File: src/rtl/id_operand_stage_pkg.sv
// Shared encodings for the decode/operand stage.
//   src_a_sel_e : operand A source select (register, immediate, input port, zero)
//   src_b_sel_e : operand B source select (register, PC, input port, zero)
package id_operand_stage_pkg;

  typedef enum logic [1:0] {
    SrcAReg    = 2'd0,
    SrcAImm    = 2'd1,
    SrcAInPort = 2'd2,
    SrcAZero   = 2'd3
  } src_a_sel_e;

  typedef enum logic [1:0] {
    SrcBReg    = 2'd0,
    SrcBPc     = 2'd1,
    SrcBInPort = 2'd2,
    SrcBZero   = 2'd3
  } src_b_sel_e;

endpackage

File: src/rtl/id_reg_file.sv
// Architectural register file with a stack pointer in the top index.
//   clk_i, reset_i          : clock, async active-high reset
//   raddr_a_i/b_i, rdata_*  : two combinational read ports (out-of-range index reads 0)
//   we_i, waddr_i, wdata_i  : writeback port
//   sp_upd_i                : instruction issues this cycle, apply SP inc/dec
//   sp_inc_i, sp_dec_i      : SP post-increment / pre-decrement request
module id_reg_file #(
  parameter int unsigned     DATA_W   = 8,
  parameter int unsigned     NREG     = 4,
  parameter logic [DATA_W-1:0] SP_RESET = 8'hFF,
  localparam int unsigned    RA_W     = (NREG > 1) ? $clog2(NREG) : 1
) (
  input  logic              clk_i,
  input  logic              reset_i,
  input  logic [RA_W-1:0]   raddr_a_i,
  input  logic [RA_W-1:0]   raddr_b_i,
  output logic [DATA_W-1:0] rdata_a_o,
  output logic [DATA_W-1:0] rdata_b_o,
  input  logic              we_i,
  input  logic [RA_W-1:0]   waddr_i,
  input  logic [DATA_W-1:0] wdata_i,
  input  logic              sp_upd_i,
  input  logic              sp_inc_i,
  input  logic              sp_dec_i
);

  localparam int unsigned       SpIdx = NREG - 1;
  localparam logic [RA_W:0]     NRegW = NREG[RA_W:0];
  localparam logic [DATA_W-1:0] One   = 1;

  logic [DATA_W-1:0] regs_q [NREG];
  logic [DATA_W-1:0] regs_d [NREG];

  assign rdata_a_o = ({1'b0, raddr_a_i} < NRegW) ? regs_q[raddr_a_i] : '0;
  assign rdata_b_o = ({1'b0, raddr_b_i} < NRegW) ? regs_q[raddr_b_i] : '0;

  // The WB write lands first, so an SP adjust builds on a same-cycle WB value of SP.
  always_comb begin
    regs_d = regs_q;
    if (we_i && ({1'b0, waddr_i} < NRegW)) begin
      regs_d[waddr_i] = wdata_i;
    end
    if (sp_upd_i && sp_dec_i && !sp_inc_i) begin
      regs_d[SpIdx] = regs_d[SpIdx] - One;
    end else if (sp_upd_i && sp_inc_i && !sp_dec_i) begin
      regs_d[SpIdx] = regs_d[SpIdx] + One;
    end
  end

  always_ff @(posedge clk_i or posedge reset_i) begin
    if (reset_i) begin
      for (int unsigned i = 0; i < NREG; i++) begin
        regs_q[i] <= (i == SpIdx) ? SP_RESET : '0;
      end
    end else begin
      regs_q <= regs_d;
    end
  end

endmodule

File: src/rtl/id_operand_stage.sv
// Decode/operand stage: register read with EX/MEM/WB forwarding, load-use interlock
// and a registered ID/EX output with valid/ready handshake.
//   in_valid_i/in_ready_o    : ID-side handshake (in_ready_o low stalls F/D)
//   rs_*, use_*, src_*_sel_* : operand sources; imm_i/pc_i/in_port_i alternative values
//   rd_*, sp_*, ctrl_in_i    : destination, SP adjust and opaque control carried to EX
//   flush_i                  : kill ID instruction and the output register
//   ex_*, mem_*, wb_*        : downstream producers (wb also writes the register file)
//   out_valid_o/out_ready_i  : EX-side handshake; a_out_o/b_out_o etc. registered outputs
//   stall_count_o            : saturating count of load-use stall cycles
module id_operand_stage
  import id_operand_stage_pkg::*;
#(
  parameter int unsigned       DATA_W   = 8,
  parameter int unsigned       NREG     = 4,
  parameter logic [DATA_W-1:0] SP_RESET = 8'hFF,
  parameter int unsigned       CTRL_W   = 16,
  localparam int unsigned      RA_W     = (NREG > 1) ? $clog2(NREG) : 1
) (
  input  logic              clk_i,
  input  logic              reset_i,
  input  logic              in_valid_i,
  output logic              in_ready_o,
  input  logic [RA_W-1:0]   rs_a_i,
  input  logic [RA_W-1:0]   rs_b_i,
  input  logic              use_a_i,
  input  logic              use_b_i,
  input  logic [1:0]        src_a_sel_i,
  input  logic [1:0]        src_b_sel_i,
  input  logic [DATA_W-1:0] imm_i,
  input  logic [DATA_W-1:0] pc_i,
  input  logic [DATA_W-1:0] in_port_i,
  input  logic [RA_W-1:0]   rd_i,
  input  logic              rd_we_i,
  input  logic              rd_load_i,
  input  logic              sp_inc_i,
  input  logic              sp_dec_i,
  input  logic [CTRL_W-1:0] ctrl_in_i,
  input  logic              flush_i,
  input  logic [RA_W-1:0]   ex_rd_i,
  input  logic              ex_we_i,
  input  logic              ex_load_i,
  input  logic [DATA_W-1:0] ex_result_i,
  input  logic [RA_W-1:0]   mem_rd_i,
  input  logic              mem_we_i,
  input  logic [DATA_W-1:0] mem_result_i,
  input  logic [RA_W-1:0]   wb_rd_i,
  input  logic              wb_we_i,
  input  logic [DATA_W-1:0] wb_data_i,
  output logic              out_valid_o,
  input  logic              out_ready_i,
  output logic [DATA_W-1:0] a_out_o,
  output logic [DATA_W-1:0] b_out_o,
  output logic [RA_W-1:0]   rd_out_o,
  output logic              rd_we_out_o,
  output logic              rd_load_out_o,
  output logic [CTRL_W-1:0] ctrl_out_o,
  output logic [15:0]       stall_count_o
);

  logic [DATA_W-1:0] rf_a, rf_b, fwd_a, fwd_b, a_d, b_d;
  logic              a_is_reg, b_is_reg, hazard, fire;

  logic              valid_q;
  logic [DATA_W-1:0] a_q, b_q;
  logic [RA_W-1:0]   rd_q;
  logic              rd_we_q, rd_load_q;
  logic [CTRL_W-1:0] ctrl_q;
  logic [15:0]       stall_q;

  id_reg_file #(
    .DATA_W   (DATA_W),
    .NREG     (NREG),
    .SP_RESET (SP_RESET)
  ) u_reg_file (
    .clk_i     (clk_i),
    .reset_i   (reset_i),
    .raddr_a_i (rs_a_i),
    .raddr_b_i (rs_b_i),
    .rdata_a_o (rf_a),
    .rdata_b_o (rf_b),
    .we_i      (wb_we_i),
    .waddr_i   (wb_rd_i),
    .wdata_i   (wb_data_i),
    .sp_upd_i  (fire),
    .sp_inc_i  (sp_inc_i),
    .sp_dec_i  (sp_dec_i)
  );

  // Youngest producer wins; a load in EX has no value yet and is handled by the interlock.
  function automatic logic [DATA_W-1:0] fwd(input logic [RA_W-1:0] rs,
                                            input logic [DATA_W-1:0] rf);
    if (ex_we_i && !ex_load_i && ex_rd_i == rs) return ex_result_i;
    if (mem_we_i && mem_rd_i == rs)             return mem_result_i;
    if (wb_we_i && wb_rd_i == rs)               return wb_data_i;
    return rf;
  endfunction

  assign fwd_a = fwd(rs_a_i, rf_a);
  assign fwd_b = fwd(rs_b_i, rf_b);

  assign a_is_reg = (src_a_sel_i == SrcAReg);
  assign b_is_reg = (src_b_sel_i == SrcBReg);

  always_comb begin
    case (src_a_sel_i)
      SrcAReg:    a_d = fwd_a;
      SrcAImm:    a_d = imm_i;
      SrcAInPort: a_d = in_port_i;
      default:    a_d = '0;
    endcase
    case (src_b_sel_i)
      SrcBReg:    b_d = fwd_b;
      SrcBPc:     b_d = pc_i;
      SrcBInPort: b_d = in_port_i;
      default:    b_d = '0;
    endcase
  end

  assign hazard = in_valid_i && ex_we_i && ex_load_i &&
                  ((use_a_i && a_is_reg && ex_rd_i == rs_a_i) ||
                   (use_b_i && b_is_reg && ex_rd_i == rs_b_i));

  // Flush always lets ID advance so the killed instruction leaves the pipe.
  assign in_ready_o = flush_i || (!hazard && (!valid_q || out_ready_i));
  assign fire       = in_valid_i && in_ready_o && !flush_i;

  always_ff @(posedge clk_i or posedge reset_i) begin
    if (reset_i) begin
      valid_q   <= 1'b0;
      a_q       <= '0;
      b_q       <= '0;
      rd_q      <= '0;
      rd_we_q   <= 1'b0;
      rd_load_q <= 1'b0;
      ctrl_q    <= '0;
    end else if (flush_i) begin
      valid_q <= 1'b0;
    end else if (fire) begin
      valid_q   <= 1'b1;
      a_q       <= a_d;
      b_q       <= b_d;
      rd_q      <= rd_i;
      rd_we_q   <= rd_we_i;
      rd_load_q <= rd_load_i;
      ctrl_q    <= ctrl_in_i;
    end else if (out_ready_i) begin
      valid_q <= 1'b0;
    end
  end

  always_ff @(posedge clk_i or posedge reset_i) begin
    if (reset_i) begin
      stall_q <= '0;
    end else if (hazard && !flush_i && stall_q != 16'hFFFF) begin
      stall_q <= stall_q + 16'd1;
    end
  end

  assign out_valid_o   = valid_q;
  assign a_out_o       = a_q;
  assign b_out_o       = b_q;
  assign rd_out_o      = rd_q;
  assign rd_we_out_o   = rd_we_q;
  assign rd_load_out_o = rd_load_q;
  assign ctrl_out_o    = ctrl_q;
  assign stall_count_o = stall_q;

endmodule

File: config.mk
export PLATFORM = asap7
export DESIGN_NAME = id_operand_stage
export DESIGN_NICKNAME = d
export VERILOG_FILES = /design/src/rtl/id_operand_stage_pkg.sv /design/src/rtl/id_reg_file.sv /design/src/rtl/id_operand_stage.sv
export SDC_FILE = /design/constraint.sdc
export NUM_CORES = 1
export LEC_CHECK = 0
export BUFFER_PORTS_ARGS = -buffer_cell BUFx3_ASAP7_75t_R
export CAP_MARGIN = 40
export CELL_PAD_IN_SITES_DETAIL_PLACEMENT = 0
export CELL_PAD_IN_SITES_GLOBAL_PLACEMENT = 1
export CORE_MARGIN = 1.2
export CORE_UTILIZATION = 40
export CORNER = TC
export CTS_BUF_LIST = BUFx8_ASAP7_75t_R
export DETAILED_ROUTE_END_ITERATION = 7
export PLACE_DENSITY_LB_ADDON = 0.1
export REMOVE_ABC_BUFFERS = 1
export SETUP_SLACK_MARGIN = 20.0
export SYNTH_ARGS = -nofsm -noshare
export SYNTH_HDL_FRONTEND = slang
export SYNTH_SLANG_ARGS = --single-unit
File: constraint.sdc
# times in ps, capacitances in fF
create_clock -name clk_i -period 400 [get_ports clk_i]
set_clock_uncertainty 20 [all_clocks]
set_input_delay 80 -clock clk_i [delete_from_list [all_inputs] [get_ports clk_i]]
set_output_delay 80 -clock clk_i [all_outputs]
set_load 2 [all_outputs]
==> insert_results.sql, run 1 <==
INSERT INTO impl_metrics (metric_group, metric, value, unit) VALUES
('finish', 'nets', '957', ''),
('power_and_ir_drop', 'combinational_share_of_power', '37.7', '%'),
('sta', 'max_slew.worst_pin.slew', '152.1', 'ps'),
('clock_network', 'cts_root_buf', 'BUFx8_ASAP7_75t_R', ''),
('yosys', 'ys.warnings.count', '1', ''),
('route', 'm4_wirelength', '192', 'um'),
('power_and_ir_drop', 'power.share.switching', '33.69', '%'),
('finish', 'layout-drive-gt1-share', '38.99', '%'),
('critical_path', 'critPathCaptureType', 'primary output', ''),
('critical_path', 'critical-path-top-delay-family', 'buffers and inverters', ''),
('power_and_ir_drop', 'share_clk_of_total_power', '24.6', '%'),
('yosys', 'synthTopCellsByCount', '96 x AO21x1_ASAP7_75t_R, 85 x DFFASRHQNx1_ASAP7_75t_R, 85 x INVx1_ASAP7_75t_R, 70 x NAND2x1_ASAP7_75t_R, 65 x OA21x2_ASAP7_75t_R', ''),
('yosys', 'synth_seq_area_share', '38.76', '%'),
('route', 'drt-m2-wl', '842', 'um'),
('clock_network', 'clk_pin_slew_worst_paths', '20', 'ps'),
('critical_path', 'cp_common_cell', 'BUFx3_ASAP7_75t_R', ''),
('sta', 'fmaxAchievable', '2.671', 'GHz'),
('route', 'routed_wl', '2242', 'um'),
('route', 'wl_per_cell', '2.309', 'um'),
('critical_path', 'cp_data_arrival_time', '274', 'ps'),
('global_route', 'wire_length_of_the_first_global_routing_pass', '3427', 'um'),
('yosys', 'synth.ff_latch_count', '85', ''),
('sta', 'final-max-slew-violation-count', '0', ''),
('status', 'status', 'finished clean', ''),
('sta', 'hold_viol_final', '0', ''),
('clock_network', 'latest_clock_arrival_within_the_worst_skew_pair', '56', 'ps'),
('placed_design', 'gp_congestion', '0.5699', ''),
('sta', 'timing.max_slew.rel_slack', '52.47', '%'),
('clock_network', 'clock_tree.buffer_depth', '2', ''),
('clock_network', 'hold_fix_buffers_at_cts', '0', ''),
('placed_design', 'post-dp-hpwl', '1757', 'um'),
('yosys', 'netlist_instances', '638', ''),
('route', 'dr.pass1.iters', '4', ''),
('floorplanning', 'die_area', '282.8', 'sq um'),
('sta', 'final.min_clock_period', '374.3', 'ps'),
('yosys', 'mappedNetlistArea', '83.14', 'sq um'),
('clock_network', 'postCtsSetupRepairBufs', '0', ''),
('critical_path', 'max_stage_delay', '33', 'ps'),
('sta', 'grt_setup_unrepaired', 'no', ''),
('clock_network', 'tritoncts_clock_tree', 'built', ''),
('route', 'detail_route.vias_per_cell', '7.149', ''),
('critical_path', 'timing.critical_path.buf_inv', '3', ''),
('route', 'drtAntennaViolNets', '0', ''),
('yosys', 'synth_area_per_cell', '0.1303', 'sq um'),
('yosys', 'postSynth.topFlopCell', 'DFFASRHQNx1_ASAP7_75t_R', ''),
('power_and_ir_drop', 'power.leakage', '79.35', 'nW'),
('sta', 'final_period_utilization', '93.58', '%'),
('floorplanning', 'initial_core_util', '41.22', '%'),
('sta', 'setup_violations', '0', ''),
('critical_path', 'critPathSlowestCell', 'BUFx6f_ASAP7_75t_R', ''),
('critical_path', 'timing_worst_setup_path_type', 'in -> out', ''),
('floorplanning', 'top_level_ports', '149', ''),
('critical_path', 'crit_path_cell_trace', 'BUFx3 -> XNOR2x2 -> AND4x1 -> OAI21x1 -> BUFx6f -> AND2x2 -> BUFx3', ''),
('power_and_ir_drop', 'worst_ir_drop_vdd', '2119', 'uV'),
('route', 'detail_route.drc_violations', '0', ''),
('route', 'drt_first_iter_violations', '253', ''),
('yosys', 'post_synth_main_area_contributors', 'DFFASRHQNx1_ASAP7_75t_R 39%, AO21x1_ASAP7_75t_R 10%, OA21x2_ASAP7_75t_R 8.0%', ''),
('yosys', 'yosys.area.top_type_share', '38.76', '%'),
('finish', 'relative_area_change_from_synthesis_to_final_layout', '25.62', '%'),
('power_and_ir_drop', 'fraction_of_power_consumed_by_sequential_logic', '37.8', '%'),
('clock_network', 'cts_buffers', '9', ''),
('global_route', 'global_route_usage_over_all_layers', '9.531', '%'),
('finish', 'antenna_cells', '0', ''),
('route', 'topRoutingLayerUsed', 'M5', ''),
('global_route', 'number_of_global_route_vias_before_repair', '6435', ''),
('route', 'num_vias', '6942', ''),
('route', 'm3_wirelength', '1056', 'um'),
('power_and_ir_drop', 'power-per-cell-area', '7526', 'nW/um^2'),
('yosys', 'async_reset_ff_share', '100.0', '%'),
('yosys', 'synthDistinctLibCells', '30', ''),
('power_and_ir_drop', 'cell_internal_pwr', '0.0005211', 'W');
==> stage by stage <==
| stage | util, % | TNS [ps] | setup slack [ps] | std cells | total power, W |
|---|---|---|---|---|---|
| after global placement | 50.54 | 0 | 26.08 | 955 | 0.0005956 |
| after global routing | 51.79 | 0 | 20.39 | 971 | 0.0008132 |
| final | 51.79 | 0 | 25.67 | 971 | 0.0007860 |
| after detailed placement | 50.54 | 0 | 21.81 | 955 | 0.0005987 |
| after CTS | 51.79 | 0 | 26.77 | 971 | 0.0007895 |
| after floorplan | - | -4018 | -108.3 | 689 | 0.0005073 |
==> state kept, by name (all words and copies together), names as in the netlist <==
name and flops:
u_reg_file.regs_q 32, ctrl_out_o 16, stall_count_o 16, a_out_o 8
b_out_o 8, rd_out_o 2, out_valid_o 1, rd_load_out_o 1
rd_we_out_o 1
==> placed cells by master, fill, tap and decap left out, types with 16 or more instances in the layout <==
cell                     instances
AO32x1_ASAP7_75t_R              16
AO21x1_ASAP7_75t_R              96
AO221x1_ASAP7_75t_R             16
BUFx3_ASAP7_75t_R              155
OA211x2_ASAP7_75t_R             33
XNOR2x2_ASAP7_75t_R             18
NAND2x1_ASAP7_75t_R             70
OA21x2_ASAP7_75t_R              65
TIEHIx1_ASAP7_75t_R             85
OR2x2_ASAP7_75t_R               20
DFFASRHQNx1_ASAP7_75t_R         85
OR3x1_ASAP7_75t_R               20
INVx1_ASAP7_75t_R               84
==> path summary, 6_finish.rpt <==
check	slack [ps]	cells after the start	startpoint	endpoint
worst max-delay path	26	7	rs_a_i[1]	in_ready_o
worst min-delay path	23	2	ctrl_in_i[4]	ctrl_out_o[4]
worst max register to register	62	6	stall_count_o[7]	stall_count_o[4]
worst min register to register	40	1	stall_count_o[15]	stall_count_o[15]
max in group asynchronous	246	3	reset_i	ctrl_out_o[12]
min in group asynchronous	24	2	reset_i	stall_count_o[4]
==> area by class of cell <==
| cell class | instances | area [sq um] |
|---|---|---|
| fillers | 1159 | 97.23 |
| multi-input cells | 434 | 44.57 |
| flip-flops and latches | 85 | 32.22 |
| repair buffers | 162 | 14.64 |
| inverters | 85 | 3.747 |
| tie cells | 85 | 3.718 |
| well taps | 104 | 3.033 |
| clock buffers | 10 | 1.750 |
| clock inverters | 6 | 0.7582 |
==> power groups by stage <==
| stage | combinational (W) | sequential [W] | clock [W] |
|---|---|---|---|
| after floorplan | 0.000208 | 0.000299 | 0 |
| after global placement | 0.000293 | 0.000302 | 0 |
| after detailed placement | 0.000296 | 0.000303 | 0 |
| after CTS | 0.000297 | 0.000297 | 0.000195 |
| after global routing | 0.000311 | 0.000300 | 0.000203 |
| final | 0.000296 | 0.000297 | 0.000193 |
==> cell families after synthesis <==
logic type | after synthesis | share of synthesized area, %
compound gates | 235 | 29.20
xor+xnor | 29 | 5.612
buf+inv | 118 | 7.576
flops | 85 | 38.76
other cells | 1 | 0.05261
simple gates | 170 | 18.80
==> layer usage <==
layer  up-vias  global-route usage [%]
M5           0                   3.780
M1        2575                       -
M3         449                   18.87
M6           0                       0
M7           -                       0
M2        3787                   21.31
M4         131                   2.633
Power figures use the tool's default switching activity.
==> inputs of run 2 (changes only) <==
--- a/config.mk
+++ b/config.mk
@@ -10,7 +10,7 @@
 export CELL_PAD_IN_SITES_DETAIL_PLACEMENT = 0
 export CELL_PAD_IN_SITES_GLOBAL_PLACEMENT = 1
 export CORE_MARGIN = 1.2
-export CORE_UTILIZATION = 40
+export CORE_UTILIZATION = 44
 export CORNER = TC
 export CTS_BUF_LIST = BUFx8_ASAP7_75t_R
 export DETAILED_ROUTE_END_ITERATION = 7
==> constraint.sdc (replaced) <==
# times in ps, capacitances in fF
create_clock -name clk_i -period 414 [get_ports clk_i]
set_clock_uncertainty 20 [all_clocks]
set_input_delay 82.8 -clock clk_i [delete_from_list [all_inputs] [get_ports clk_i]]
set_output_delay 82.8 -clock clk_i [all_outputs]
set_load 2 [all_outputs]
==> insert_results.sql, run 2 (synthesized netlist as in run 1, its figures left out) <==
INSERT INTO impl_metrics (metric_group, metric, value, unit) VALUES
('finish', 'relative_area_change_from_synthesis_to_final_layout', '25.31', '%'),
('finish', 'instances_no_fill', '969', ''),
('clock_network', 'clk_pin_slew_worst_paths', '17', 'ps'),
('floorplanning', 'fp.dieW', '16.15', 'um'),
('global_route', 'maximum_number_of_pins_on_one_net_before_global_route_repair', '56', ''),
('finish', 'layout-drive-gt1-share', '38.90', '%'),
('critical_path', 'data_required_critical_path', '311', 'ps'),
('global_route', 'wire_length_of_the_first_global_routing_pass', '3372', 'um'),
('critical_path', 'worst_setup_sp_type', 'primary input', ''),
('status', 'status', 'finished clean', ''),
('floorplanning', 'floorplan.die.height', '16.15', 'um'),
('finish', 'seq_area', '32.22', 'sq um'),
('sta', 'grt_setup_unrepaired', 'no', ''),
('finish', 'antenna_cells', '0', ''),
('finish', 'largest_reg_flops', '32', ''),
('critical_path', 'timing_worst_setup_path_type', 'in -> out', ''),
('clock_network', 'clock_tree.buffer_depth', '2', ''),
('sta', 'final.min_clock_period', '379.9', 'ps'),
('route', 'drt_first_iter_violations', '171', ''),
('finish', 'final_common_cell', 'BUFx3_ASAP7_75t_R', ''),
('global_route', 'gr-total-overflow', '0', ''),
('clock_network', 'hold_fix_buffers_at_cts', '0', ''),
('floorplanning', 'die_area', '260.7', 'sq um'),
('critical_path', 'worstRegToRegCells', '6', ''),
('finish', 'finish.instance_area', '104.2', 'sq um'),
('sta', 'fmaxAchievable', '2.632', 'GHz'),
('placed_design', 'gp_congestion', '0.5939', ''),
('sta', 'final-max-slew-violation-count', '0', ''),
('route', 'num_vias', '6984', ''),
('critical_path', 'critPathCaptureType', 'primary output', ''),
('sta', 'final.hold.worst_slack', '17.56', 'ps'),
('critical_path', 'worst-path-max-fanout', '27', ''),
('finish', 'regMostFlops', 'u_reg_file.regs_q', ''),
('global_route', 'number_of_global_route_vias_before_repair', '6424', ''),
('route', 'dr.pass1.iters', '4', ''),
('placed_design', 'post-dp-hpwl', '1705', 'um'),
('floorplanning', 'initial_core_util', '45.08', '%'),
('critical_path', 'cp_data_arrival_time', '277', 'ps'),
('route', 'detail_route.vias_per_cell', '7.207', ''),
('clock_network', 'cts.sinks', '85', ''),
('route', 'wl_per_cell', '2.258', 'um'),
('clock_network', 'cts_root_buf', 'BUFx8_ASAP7_75t_R', ''),
('clock_network', 'cts_buffers', '9', ''),
('sta', 'hold_viol_final', '0', ''),
('route', 'routed_wl', '2188', 'um'),
('sta', 'timing.max_slew.rel_slack', '54.48', '%'),
('job', 'maxCapViolations', '0', ''),
('route', 'detail_route.drc_violations', '0', ''),
('placed_design', 'place.port_buffers', '148', ''),
('floorplanning', 'top_level_ports', '149', ''),
('sta', 'final.setup.tns', '0', 'ps'),
('clock_network', 'tritoncts_clock_tree', 'built', ''),
('finish', 'fillerInstances', '1012', ''),
('placed_design', 'placedInstanceArea', '101.6', 'sq um'),
('clock_network', 'ctsHtreeMaxLevel', '3', ''),
('clock_network', 'post_cts_resized', '0', ''),
('power_and_ir_drop', 'worst_ir_drop_vdd', '1982', 'uV'),
('finish', 'nets', '959', ''),
('global_route', 'global_route_usage_over_all_layers', '10.16', '%'),
('critical_path', 'reg2reg_slack', '83', 'ps'),
('power_and_ir_drop', 'power-per-cell-area', '7247', 'nW/um^2'),
('placed_design', 'dpl.cell_count', '952', ''),
('sta', 'final_period_utilization', '91.76', '%'),
('clock_network', 'latest_clock_arrival_within_the_worst_skew_pair', '56', 'ps'),
('critical_path', 'worst_r2r_endpoint', 'stall_count_o[4]', ''),
('finish', 'layout.cells.most_common_list', '160 x BUFx3_ASAP7_75t_R, 96 x AO21x1_ASAP7_75t_R, 86 x INVx1_ASAP7_75t_R', ''),
('finish', 'multi_input_area', '44.57', 'sq um'),
('floorplanning', 'placement_rows', '50', ''),
('power_and_ir_drop', 'power.leakage', '79.28', 'nW'),
('sta', 'setup_violations', '0', ''),
('route', 'drtAntennaViolNets', '0', ''),
('clock_network', 'postCtsSetupRepairBufs', '0', ''),
('worst_hold_path', 'min-delay-path-class', 'in -> async', ''),
('floorplanning', 'core_area', '184.4', 'sq um'),
('critical_path', 'rr_startpoint', 'stall_count_o[7]', ''),
('sta', 'max_slew.worst_pin.slew', '145.7', 'ps');
==> run 2: cell count changes in the layout (fill, tap and decap cells not counted), sizes merged <==
cell     before  now
CKINVDC       1    0
BUF         172  175
==> run 2: how the worst max path moves through the flow <==
stage / startpoint / endpoint / slack, ps
6_report: rs_b_i[0] / in_ready_o / 34
5_1_grt: rs_b_i[0] / in_ready_o / 28
4_1_cts: rs_b_i[0] / in_ready_o / 36
3_5_place_dp: rs_b_i[0] / u_reg_file.regs_q[1] / 25
3_3_place_gp: rs_b_i[0] / u_reg_file.regs_q[1] / 29
2_1_floorplan: rs_a_i[1] / a_out_o[3] / -97
==> run 2: area by class of cell <==
| class | count | area share [%] |
|---|---|---|
| multi-input combinational | 434 | 42.79 |
| sequential | 85 | 30.93 |
| timing repair buffer | 164 | 14.16 |
| inverter | 85 | 3.597 |
| tie | 85 | 3.569 |
| tap | 100 | 2.799 |
| clock buffer | 11 | 1.847 |
| clock inverter | 5 | 0.3079 |
==> run 2: routing by layer <==
layer | track usage [%] | up-vias | wire [um]
M5 | 3.824 | 2 | 115
M6 | 0 | 0 | 0
M3 | 19.22 | 554 | 1018
M4 | 3.348 | 105 | 247
M7 | 0 | - | 0
M2 | 23.54 | 3745 | 806
M1 | - | 2578 | -
==> run 2: worst max-delay path, stage by stage <==
cell                 delay, ps
BUFx3_ASAP7_75t_R           21
XNOR2x2_ASAP7_75t_R         33
AND4x1_ASAP7_75t_R          31
OAI21x1_ASAP7_75t_R         20
BUFx6f_ASAP7_75t_R          31
AND2x2_ASAP7_75t_R          30
BUFx3_ASAP7_75t_R           19
==> run 2: stage by stage <==
| step | total power, W | worst slack [ps] | util [%] |
|---|---|---|---|
| after floorplan | 0.0004901 | -97.15 | - |
| final | 0.0007550 | 34.12 | 56.48 |
| after detailed placement | 0.0005763 | 25.25 | 55.09 |
| after CTS | 0.0007571 | 35.64 | 56.31 |
| after global placement | 0.0005732 | 29.36 | 55.09 |
| after global routing | 0.0007822 | 28.40 | 56.48 |
==> run 2: power breakdown <==
group | leakage [nW] | switching (W) | internal, W
Sequential | 15.7 | 0.0000301 | 0.000257
Clock | 2.93 | 0.0000881 | 0.0000939
Combinational | 60.6 | 0.000129 | 0.000157
Total | 79.3 | 0.000247 | 0.000508
